File: src/rtl/uart_rx_pkg.sv
// Shared types and constants for the UART receive frame controller.
package uart_rx_pkg;

    localparam int unsigned DATA_W       = 8;
    localparam int unsigned PRESCALE_W   = 6;
    localparam int unsigned BIT_CNT_W    = 4;
    localparam int unsigned START_IDX    = 0;
    localparam int unsigned PAR_IDX      = DATA_W + 1;
    localparam int unsigned MIN_PRESCALE = 4;

    typedef enum logic [2:0] {
        ST_IDLE   = 3'd0,
        ST_START  = 3'd1,
        ST_DATA   = 3'd2,
        ST_PARITY = 3'd3,
        ST_STOP   = 3'd4,
        ST_DONE   = 3'd5
    } rx_state_e;

    // Counter commands from the FSM; clr wins over load_one, which wins over cnt_en.
    typedef struct packed {
        logic cnt_en;
        logic clr;
        logic load_one;
        logic cap_en;
    } cnt_ctrl_t;

endpackage

File: src/rtl/uart_rx_ctrl_if.sv
// Bundle between the RX frame controller and the line/datapath side.
interface uart_rx_ctrl_if
    import uart_rx_pkg::*;
#(
    parameter int unsigned PSW = PRESCALE_W
) ();

    logic                 RX_IN;
    logic                 PAR_EN;
    logic [PSW-1:0]       Prescale;
    logic                 Sampled_bit;
    logic                 Par_Err;
    logic [PSW-1:0]       Edge_Cnt;
    logic [BIT_CNT_W-1:0] Bit_Cnt;
    logic                 Bit_Available;
    logic                 Strt_Chk_En;
    logic                 Deser_En;
    logic                 Par_Chk_En;
    logic                 Stp_Chk_En;
    logic                 Data_Valid;
    logic                 Frame_Err;

    modport master (
        input  RX_IN, PAR_EN, Prescale, Sampled_bit, Par_Err,
        output Edge_Cnt, Bit_Cnt, Bit_Available, Strt_Chk_En, Deser_En,
               Par_Chk_En, Stp_Chk_En, Data_Valid, Frame_Err
    );

    modport slave (
        output RX_IN, PAR_EN, Prescale, Sampled_bit, Par_Err,
        input  Edge_Cnt, Bit_Cnt, Bit_Available, Strt_Chk_En, Deser_En,
               Par_Chk_En, Stp_Chk_En, Data_Valid, Frame_Err
    );

endinterface

File: src/rtl/uart_rx_edge_bit_cnt.sv
// Oversample edge counter, bit counter and captured prescale for the RX frame.
module uart_rx_edge_bit_cnt
    import uart_rx_pkg::*;
#(
    parameter int unsigned PSW = PRESCALE_W
) (
    input  logic                 clk,
    input  logic                 rst,
    input  cnt_ctrl_t            ctrl,
    input  logic [PSW-1:0]       prescale,
    output logic [PSW-1:0]       edge_cnt,
    output logic [BIT_CNT_W-1:0] bit_cnt,
    output logic                 last_edge_c
);

    logic [PSW-1:0]       edge_cnt_q, edge_cnt_d;
    logic [PSW-1:0]       prescale_q, prescale_d;
    logic [BIT_CNT_W-1:0] bit_cnt_q,  bit_cnt_d;

    assign last_edge_c = (edge_cnt_q == (prescale_q - PSW'(1)));

    always_comb begin
        edge_cnt_d = edge_cnt_q;
        bit_cnt_d  = bit_cnt_q;
        prescale_d = prescale_q;

        if (ctrl.cap_en) begin
            prescale_d = prescale;
        end

        if (ctrl.clr) begin
            edge_cnt_d = '0;
            bit_cnt_d  = BIT_CNT_W'(START_IDX);
        end else if (ctrl.load_one) begin
            // Back-to-back frame: the DONE cycle already counts as the first start-bit clock.
            edge_cnt_d = PSW'(1);
            bit_cnt_d  = BIT_CNT_W'(START_IDX);
        end else if (ctrl.cnt_en) begin
            if (last_edge_c) begin
                edge_cnt_d = '0;
                bit_cnt_d  = bit_cnt_q + BIT_CNT_W'(1);
            end else begin
                edge_cnt_d = edge_cnt_q + PSW'(1);
            end
        end
    end

    always_ff @(posedge clk or posedge rst) begin
        if (rst) begin
            edge_cnt_q <= '0;
            bit_cnt_q  <= '0;
            prescale_q <= '0;
        end else begin
            edge_cnt_q <= edge_cnt_d;
            bit_cnt_q  <= bit_cnt_d;
            prescale_q <= prescale_d;
        end
    end

    assign edge_cnt = edge_cnt_q;
    assign bit_cnt  = bit_cnt_q;

endmodule

File: src/rtl/uart_rx_ctrl.sv
// UART receive frame sequencer: start detect, per-bit check enables and frame qualification.
module uart_rx_ctrl
    import uart_rx_pkg::*;
#(
    parameter int unsigned DW  = DATA_W,
    parameter int unsigned PSW = PRESCALE_W
) (
    input  logic           CLK,
    input  logic           RST,
    uart_rx_ctrl_if.master bus
);

    // Parity index tracks DW when the frame width is overridden.
    localparam int unsigned PAR_BIT = PAR_IDX + DW - DATA_W;

    rx_state_e            state_q, state_d;
    cnt_ctrl_t            cnt_ctrl;
    logic [PSW-1:0]       edge_cnt;
    logic [BIT_CNT_W-1:0] bit_cnt;
    logic                 last_edge;
    logic                 bit_avail;
    logic                 prescale_ok;

    logic strt_chk_en_q, strt_chk_en_d;
    logic deser_en_q,    deser_en_d;
    logic par_chk_en_q,  par_chk_en_d;
    logic stp_chk_en_q,  stp_chk_en_d;
    logic data_valid_q,  data_valid_d;
    logic frame_err_q,   frame_err_d;

    uart_rx_edge_bit_cnt #(.PSW(PSW)) u_cnt (
        .clk         (CLK),
        .rst         (RST),
        .ctrl        (cnt_ctrl),
        .prescale    (bus.Prescale),
        .edge_cnt    (edge_cnt),
        .bit_cnt     (bit_cnt),
        .last_edge_c (last_edge)
    );

    assign prescale_ok = (bus.Prescale >= PSW'(MIN_PRESCALE));
    assign bit_avail   = last_edge &&
                         (state_q inside {ST_START, ST_DATA, ST_PARITY, ST_STOP});

    always_comb begin
        state_d      = state_q;
        cnt_ctrl     = '0;
        data_valid_d = 1'b0;
        frame_err_d  = 1'b0;

        case (state_q)
            ST_IDLE: begin
                cnt_ctrl.clr = 1'b1;
                if (!bus.RX_IN && prescale_ok) begin
                    state_d         = ST_START;
                    cnt_ctrl.cap_en = 1'b1;
                end
            end
            ST_START: begin
                cnt_ctrl.cnt_en = 1'b1;
                if (bit_avail) begin
                    if (bus.Sampled_bit) begin
                        state_d      = ST_IDLE;
                        cnt_ctrl.clr = 1'b1;
                    end else begin
                        state_d = ST_DATA;
                    end
                end
            end
            ST_DATA: begin
                cnt_ctrl.cnt_en = 1'b1;
                if (bit_avail && (bit_cnt == BIT_CNT_W'(PAR_BIT - 1))) begin
                    state_d = bus.PAR_EN ? ST_PARITY : ST_STOP;
                end
            end
            ST_PARITY: begin
                cnt_ctrl.cnt_en = 1'b1;
                if (bit_avail) begin
                    state_d = ST_STOP;
                end
            end
            ST_STOP: begin
                cnt_ctrl.cnt_en = 1'b1;
                if (bit_avail) begin
                    // Par_Err is already registered by the checker at this point.
                    state_d      = ST_DONE;
                    cnt_ctrl.clr = 1'b1;
                    data_valid_d = bus.Sampled_bit && (!bus.PAR_EN || !bus.Par_Err);
                    frame_err_d  = !bus.Sampled_bit;
                end
            end
            ST_DONE: begin
                if (!bus.RX_IN && prescale_ok) begin
                    state_d           = ST_START;
                    cnt_ctrl.load_one = 1'b1;
                    cnt_ctrl.cap_en   = 1'b1;
                end else begin
                    state_d      = ST_IDLE;
                    cnt_ctrl.clr = 1'b1;
                end
            end
            default: begin
                state_d      = ST_IDLE;
                cnt_ctrl.clr = 1'b1;
            end
        endcase

        strt_chk_en_d = (state_d == ST_START);
        deser_en_d    = (state_d == ST_DATA);
        par_chk_en_d  = (state_d == ST_PARITY);
        stp_chk_en_d  = (state_d == ST_STOP);
    end

    always_ff @(posedge CLK or posedge RST) begin
        if (RST) begin
            state_q       <= ST_IDLE;
            strt_chk_en_q <= 1'b0;
            deser_en_q    <= 1'b0;
            par_chk_en_q  <= 1'b0;
            stp_chk_en_q  <= 1'b0;
            data_valid_q  <= 1'b0;
            frame_err_q   <= 1'b0;
        end else begin
            state_q       <= state_d;
            strt_chk_en_q <= strt_chk_en_d;
            deser_en_q    <= deser_en_d;
            par_chk_en_q  <= par_chk_en_d;
            stp_chk_en_q  <= stp_chk_en_d;
            data_valid_q  <= data_valid_d;
            frame_err_q   <= frame_err_d;
        end
    end

    assign bus.Edge_Cnt      = edge_cnt;
    assign bus.Bit_Cnt       = bit_cnt;
    assign bus.Bit_Available = bit_avail;
    assign bus.Strt_Chk_En   = strt_chk_en_q;
    assign bus.Deser_En      = deser_en_q;
    assign bus.Par_Chk_En    = par_chk_en_q;
    assign bus.Stp_Chk_En    = stp_chk_en_q;
    assign bus.Data_Valid    = data_valid_q;
    assign bus.Frame_Err     = frame_err_q;

endmodule

File: src/flat_wrapper.sv
// flat-port wrapper written by rule: the top's interface ports become plain ports
module uart_rx_ctrl_flat import uart_rx_pkg::*;
#(
    parameter int unsigned DW  = DATA_W,
    parameter int unsigned PSW = PRESCALE_W
)
  (CLK, RST, bus_RX_IN, bus_PAR_EN, bus_Prescale, bus_Sampled_bit, bus_Par_Err, bus_Edge_Cnt, bus_Bit_Cnt, bus_Bit_Available, bus_Strt_Chk_En, bus_Deser_En, bus_Par_Chk_En, bus_Stp_Chk_En, bus_Data_Valid, bus_Frame_Err);
  uart_rx_ctrl_if #(.PSW(PSW)) bus_i ();
  input  logic CLK;
  input  logic RST;
  input wire logic [$bits(bus_i.RX_IN)-1:0] bus_RX_IN;
  input wire logic [$bits(bus_i.PAR_EN)-1:0] bus_PAR_EN;
  input wire logic [$bits(bus_i.Prescale)-1:0] bus_Prescale;
  input wire logic [$bits(bus_i.Sampled_bit)-1:0] bus_Sampled_bit;
  input wire logic [$bits(bus_i.Par_Err)-1:0] bus_Par_Err;
  output wire logic [$bits(bus_i.Edge_Cnt)-1:0] bus_Edge_Cnt;
  output wire logic [$bits(bus_i.Bit_Cnt)-1:0] bus_Bit_Cnt;
  output wire logic [$bits(bus_i.Bit_Available)-1:0] bus_Bit_Available;
  output wire logic [$bits(bus_i.Strt_Chk_En)-1:0] bus_Strt_Chk_En;
  output wire logic [$bits(bus_i.Deser_En)-1:0] bus_Deser_En;
  output wire logic [$bits(bus_i.Par_Chk_En)-1:0] bus_Par_Chk_En;
  output wire logic [$bits(bus_i.Stp_Chk_En)-1:0] bus_Stp_Chk_En;
  output wire logic [$bits(bus_i.Data_Valid)-1:0] bus_Data_Valid;
  output wire logic [$bits(bus_i.Frame_Err)-1:0] bus_Frame_Err;
  assign bus_i.RX_IN = bus_RX_IN;
  assign bus_i.PAR_EN = bus_PAR_EN;
  assign bus_i.Prescale = bus_Prescale;
  assign bus_i.Sampled_bit = bus_Sampled_bit;
  assign bus_i.Par_Err = bus_Par_Err;
  assign bus_Edge_Cnt = bus_i.Edge_Cnt;
  assign bus_Bit_Cnt = bus_i.Bit_Cnt;
  assign bus_Bit_Available = bus_i.Bit_Available;
  assign bus_Strt_Chk_En = bus_i.Strt_Chk_En;
  assign bus_Deser_En = bus_i.Deser_En;
  assign bus_Par_Chk_En = bus_i.Par_Chk_En;
  assign bus_Stp_Chk_En = bus_i.Stp_Chk_En;
  assign bus_Data_Valid = bus_i.Data_Valid;
  assign bus_Frame_Err = bus_i.Frame_Err;
  uart_rx_ctrl #(.DW(DW), .PSW(PSW)) u_core (.CLK(CLK), .RST(RST), .bus(bus_i));
endmodule
File: config.mk
export PLATFORM = ihp-sg13g2
export DESIGN_NAME = uart_rx_ctrl_flat
export DESIGN_NICKNAME = d
export VERILOG_FILES = /design/src/rtl/uart_rx_pkg.sv /design/src/rtl/uart_rx_ctrl_if.sv /design/src/rtl/uart_rx_edge_bit_cnt.sv /design/src/rtl/uart_rx_ctrl.sv /design/src/flat_wrapper.sv
export SDC_FILE = /design/constraint.sdc
export NUM_CORES = 1
export LEC_CHECK = 0
export CAP_MARGIN = 10
export CORE_ASPECT_RATIO = 1.1
export CORE_MARGIN = 25
export CORE_UTILIZATION = 55
export DETAILED_ROUTE_END_ITERATION = 12
export DONT_BUFFER_PORTS = 1
export GPL_TIMING_DRIVEN = 0
export PLACE_DENSITY = 0.8
export SLEW_MARGIN = 10
export SYNTH_ARGS = -nofsm -noshare
export SYNTH_HDL_FRONTEND = slang
export SYNTH_SLANG_ARGS = --single-unit
export TNS_END_PERCENT = 50
File: constraint.sdc
create_clock -name CLK -period 2.3 [get_ports CLK]
set_clock_uncertainty 0.15 [all_clocks]
set_input_delay 0.345 -clock CLK [delete_from_list [all_inputs] [get_ports CLK]]
set_output_delay 0.345 -clock CLK [all_outputs]
set_load 0.05 [all_outputs]
After elaboration in Yosys (flattened, before gate mapping):

Index checks and enable logic that the tools add are counted.

* flip-flop bits (word level): 25
* bits of input ports: 12
* output and inout bits: 17
* logic and storage cells: 72

* add/sub/neg operators: 3
* $lt $le $gt $ge: 1
* equality and inequality tests: 11
* multiplexer cells: 31
* reduce and logical (&&, ||, !) cells: 16

Operators by type and width (number)
* $mux 6: 4
* $mux 3: 6
* $pmux 3 s6: 1
* $mux 4: 4
* $eq 3x2->1 const B: 4
* $mux 1: 12
* $eq 3x3->1 const B: 3
* $add 6x1->6 const B: 1
* $eq 3x1->1 const B: 2
* $eq 6x6->1: 1
* $ge 6x3->1 const B: 1
* $reduce_bool 3->1: 2
* $sub 6x1->6 const B: 1
* $add 4x1->4 const B: 1
* $eq 4x4->1 const B: 1
* $logic_and 1x1->1: 4
* $logic_not 1->1: 4
* $mux 2: 2
* $pmux 1 s4: 1
* $reduce_bool 4->1: 1
* $reduce_or 4->1: 1
* $logic_not 3->1: 1
* $pmux 1 s2: 1
* $reduce_and 2->1: 1
* other kinds (2): 2

Depth between registers and ports, before layout:

* depth in word-level cells: 7
* depth in mapped cells: 7
* gate-level depth less buffers: 6

Modules after synthesis:

Synthesis repeated with hierarchy kept, for this count alone.

* cells, all modules: 159
* area, all modules: 2661.7 sq um

Modules (own cells, without submodules)
* uart_rx_edge_bit_cnt: instances 1, cells an instance 99, area each 1662.0 sq um, seq. area each 783.8 sq um
* uart_rx_ctrl: instances 1, cells an instance 60, area each 999.7 sq um, seq. area each 440.9 sq um

Worst setup path after synthesis:

Ideal clock, no wire load.

* path type: register to output
* start point: register u_core.u_cnt.edge_cnt_q[5], in the netlist u_core.u_cnt.edge_cnt[5]
* end point: output port bus_Bit_Available
* arrival: 1.258 ns
* required time: 1.805 ns
* slack: 0.547 ns
* stages on the path, launching flop included: 6
* buffers on the path: 0
* cell sequence: dfrbpq_1 > xnor2_1 > nor2b_1 > a221oi_1 > nor3_2 > and2_1

* cells in the longest elaborated chain, start to end: 2

RTL lines
* start: declaration: line uart_rx_edge_bit_cnt.sv:16 `logic [PSW-1:0] edge_cnt_q, edge_cnt_d;`
* start signal: assignment: line uart_rx_edge_bit_cnt.sv:54 `edge_cnt_q <= edge_cnt_d;`
* $eq 6x6->1: line uart_rx_edge_bit_cnt.sv:20 `assign last_edge_c = (edge_cnt_q == (prescale_q - PSW'(1)));`
* $logic_and 1x1->1: line uart_rx_ctrl.sv:42 `assign bit_avail = last_edge &&`
* end: declaration: line flat_wrapper.sv:18 `output wire logic [$bits(bus_i.Bit_Available)-1:0] bus_Bit_Available;`

Every way passes these cells.

Final worst setup path:

Ends and elaborated chain as after synthesis.

==> impl_metrics.py <==
metrics = {
    "outcome": {
        "status": "completed",
    },
    "setup_path": {
        "worstRegToRegCells": 7,
        "crit_path_start": "u_core.u_cnt.edge_cnt[5]",
        "worstSetupPathType": "reg -> out",
        "cp_data_arrival_time_ns": 1.66,
        "regToRegStartpoint": "u_core.u_cnt.edge_cnt[5]",
        "endpoint_kind": "primary output",
        "critical_path.max_fanout": 8,
        "worst_ep_required_time_ns": 1.80,
        "worstSetupStartpointType": "flop",
    },
    "yosys": {
        "postSynthRegisterBits": 25,
        "synth_top_area_share_pct": 50.2,
        "synth_mux_area_share_pct": 4.46,
        "synth.yosys.warnings": 1,
        "avgSynthCellArea_um2": 16.8,
        "synthTopCellsByArea": "dfrbpq_1 50%, nor2_1 6.2%, mux2_1 4.5%",
        "synthXorXnorAreaFrac_pct": 5.95,
        "dominant_cell_type_by_area_after_synthesis": "dfrbpq_1",
        "synth_seq_area_share_pct": 50.2,
        "syn_inst": 145,
        "postSynthNetCount": 157,
        "synth-compound-area-share_pct": 10.3,
        "synth_comb_area_leader": "simple AND/OR/NAND/NOR gates",
        "post_synthesis_instance_area_mm2": 0.00244,
        "distinct_cell_type_count_after_synthesis": 27,
        "synth_simple_gate_area_share_pct": 25.2,
    },
    "clocking": {
        "numCtsBuffers": 5,
        "clkTransAtPathRegs_ns": 0.08,
        "number_of_levels_in_the_clock_h_tree": 2,
        "cts_max_path_buffers": 2,
        "cts_tree": "done",
        "clk-insertion-delay-late_ns": 0.21,
        "cts_root_buf": "buf_2",
        "clock-sinks": 25,
        "postCtsHoldBufs": 0,
    },
    "grt": {
        "grt_start_max_net_pins": 10,
        "grt_overflow_total": 0,
        "grt_pass1_vias": 1063,
        "first_pass_grt_wire_length_mm": 6.79,
        "grt_use_total_pct": 4.65,
        "grt_antenna_before_repair": 0,
    },
    "finish": {
        "layout.nets": 173,
        "drive_gt1_share_pct": 8.64,
        "diodes": 0,
        "areaGrowthSynthToFinish_pct": 5.65,
        "final_common_cell": "nor2_1",
        "layout_common_cells": "21 x nor2_1, 19 x dfrbpq_1, 14 x inv_1, 12 x buf_1, 10 x a21oi_1",
        "final_design_area_no_fill_mm2": 0.00258,
        "fillers": 231,
    },
    "worst_hold_path": {
        "timing.hold.worst_path_depth": 2,
        "hp-start": "bus_Prescale[0]",
        "min_path_type": "in -> reg",
    },
    "power": {
        "leak_uw": 0.115,
        "vdd_ir_drop_max_mv": 2.00,
        "power_density_mw_per_mm2": 277,
    },
    "detailed_routing": {
        "via_count": 1057,
        "routed_via_density": 6.52,
        "drt_pass1_iterations": 4,
        "route.metal4.wl_um": 141,
        "wire_per_inst_um": 27.1,
        "detailedRoute.firstIterationViolations": 64,
        "drt-metal2-wl_mm": 2.39,
        "drt.antenna.violating_nets": 0,
        "total_length_of_routed_wires_mm": 4.39,
        "drcViolationCount": 0,
        "detailroute.wirelength.metal3_mm": 1.86,
    },
    "placement": {
        "finalWeightedCongestion": 0.499,
        "hpwl_mm": 3.50,
        "dp_slack_ns": 0.264,
        "post_place_cell_area_mm2": 0.00250,
        "numPortBuffers": 0,
    },
    "sta": {
        "slew_viol_final": 0,
        "maxSlewHeadroom_pct": 83.7,
        "finalCritPeriodShare_pct": 93.6,
        "max_freq_mhz": 464,
        "hold_viol": 0,
        "timing.final.setup_violations": 0,
        "fanout_violations": 0,
        "timing.hold.ws_ns": 0.0753,
        "worstMarginPinSlew_ns": 0.410,
        "setup_total_negative_slack_ns": 0,
        "finalWorstPathRequiredPeriod_ns": 2.15,
        "rsz_0062_raised_after_global_routing": "no",
        "setup_slack_ns": 0.146,
    },
    "floorplanning": {
        "num_tap_cells": 0,
        "design.portCount": 29,
        "effective_utilization_at_floorplan_pct": 57.0,
        "core.rowCount": 18,
        "chipHeight_um": 120,
        "die_w_um": 114,
        "floorplan.die_area_mm2": 0.0136,
        "core_mm2": 0.00428,
    },
    "run": {
        "cap_violations": 0,
    },
}
where the power goes:
part           internal [uW]  switching [uW]
clock network           47.6            89.8
logic                   2.20            7.83
registers                567               0
total                    617            97.7
worst max-delay path, cell delays in order (launching register included):
cell and delay [ns]:
dfrbpq_2 0.30, xnor2_1 0.17, nor2b_1 0.15, a221oi_1 0.20
nor3_2 0.16, buf_1 0.20, and2_1 0.27
flip-flops by register name (all words and copies together) (netlist names):
register                 flops
u_core.bus.Data_Valid        1
u_core.bus.Deser_En          1
u_core.bus.Frame_Err         1
u_core.bus.Par_Chk_En        1
u_core.bus.Stp_Chk_En        1
u_core.bus.Strt_Chk_En       1
u_core.state_q               3
u_core.u_cnt.bit_cnt         4
u_core.u_cnt.edge_cnt        6
u_core.u_cnt.prescale_q      6
metal layers:
metal | track usage, % | share of wire (%) | vias up
Metal4 | 0.176 | 3.2 | 0
Metal5 | 0 | 0 | -
Metal2 | 12.1 | 54 | 476
Metal3 | 6.98 | 42 | 25
Metal1 | - | - | 556
kinds of logic after synthesis:
logic type | after synthesis
and+or+nand+nor | 65
DFF | 25
AOI/OAI and AO/OA | 24
buffers and inverters | 15
xor gates and xnor gates | 10
muxes | 6
final cells by class:
| cell class | instances | area, um^2 | area share (%) |
|---|---|---|---|
| inverters | 11 | 59.9 | 2.32 |
| repair buffers | 9 | 65.3 | 2.53 |
| plain buffers | 4 | 36.3 | 1.41 |
| clock buffers | 5 | 45.4 | 1.76 |
| multi-input cells | 105 | 1120 | 43.4 |
| flip-flops and latches | 25 | 1240 | 47.9 |
| clock inverters | 3 | 16.3 | 0.633 |
metrics by stage:
stage,total power [uW],std cells,util [%]
after global routing,734,162,60.3
after floorplan,584,145,-
final,715,162,60.3
after global placement,586,145,57.0
after detailed placement,589,153,58.4
after CTS,718,161,59.9
worst paths after layout:
path / end / slack, ns
worst max-delay path: bus_Bit_Available / 0.15
worst min-delay path: u_core.u_cnt.prescale_q[0] / 0.08
worst max register to register: u_core.state_q[0] / 0.56
worst min register to register: u_core.u_cnt.prescale_q[5] / 0.19
max in group asynchronous: u_core.u_cnt.bit_cnt[2] / 1.46
min in group asynchronous: u_core.state_q[1] / 0.40
timing repair:
action | in CTS | in global routing
resized for setup | 1 | 5
endpoints found under the setup margin | 1 | 1
endpoints found under the hold margin | 0 | 0
pin swaps | 0 | 1
setup buffers | 0 | 1
cells in the mapped netlist:
master and number:
nor3_1 1, nor3_2 1, nor2_1 21, buf_1 3
nand2_1 6, o21ai_1 5, and2_1 7, or4_1 3
xor2_1 4, nand3b_1 3, nand3_1 3, or3_1 2
dfrbpq_1 25, nor2b_1 2, xnor2_1 6, a21o_1 3
nor4_2 1, buf_4 1, inv_1 11, nor4_1 6
nand4_1 3, a21oi_1 10, a22oi_1 3, nand2b_1 5
and3_1 1, mux2_1 6, a221oi_1 3
Note: power is estimated with default switching activity, not from simulation.
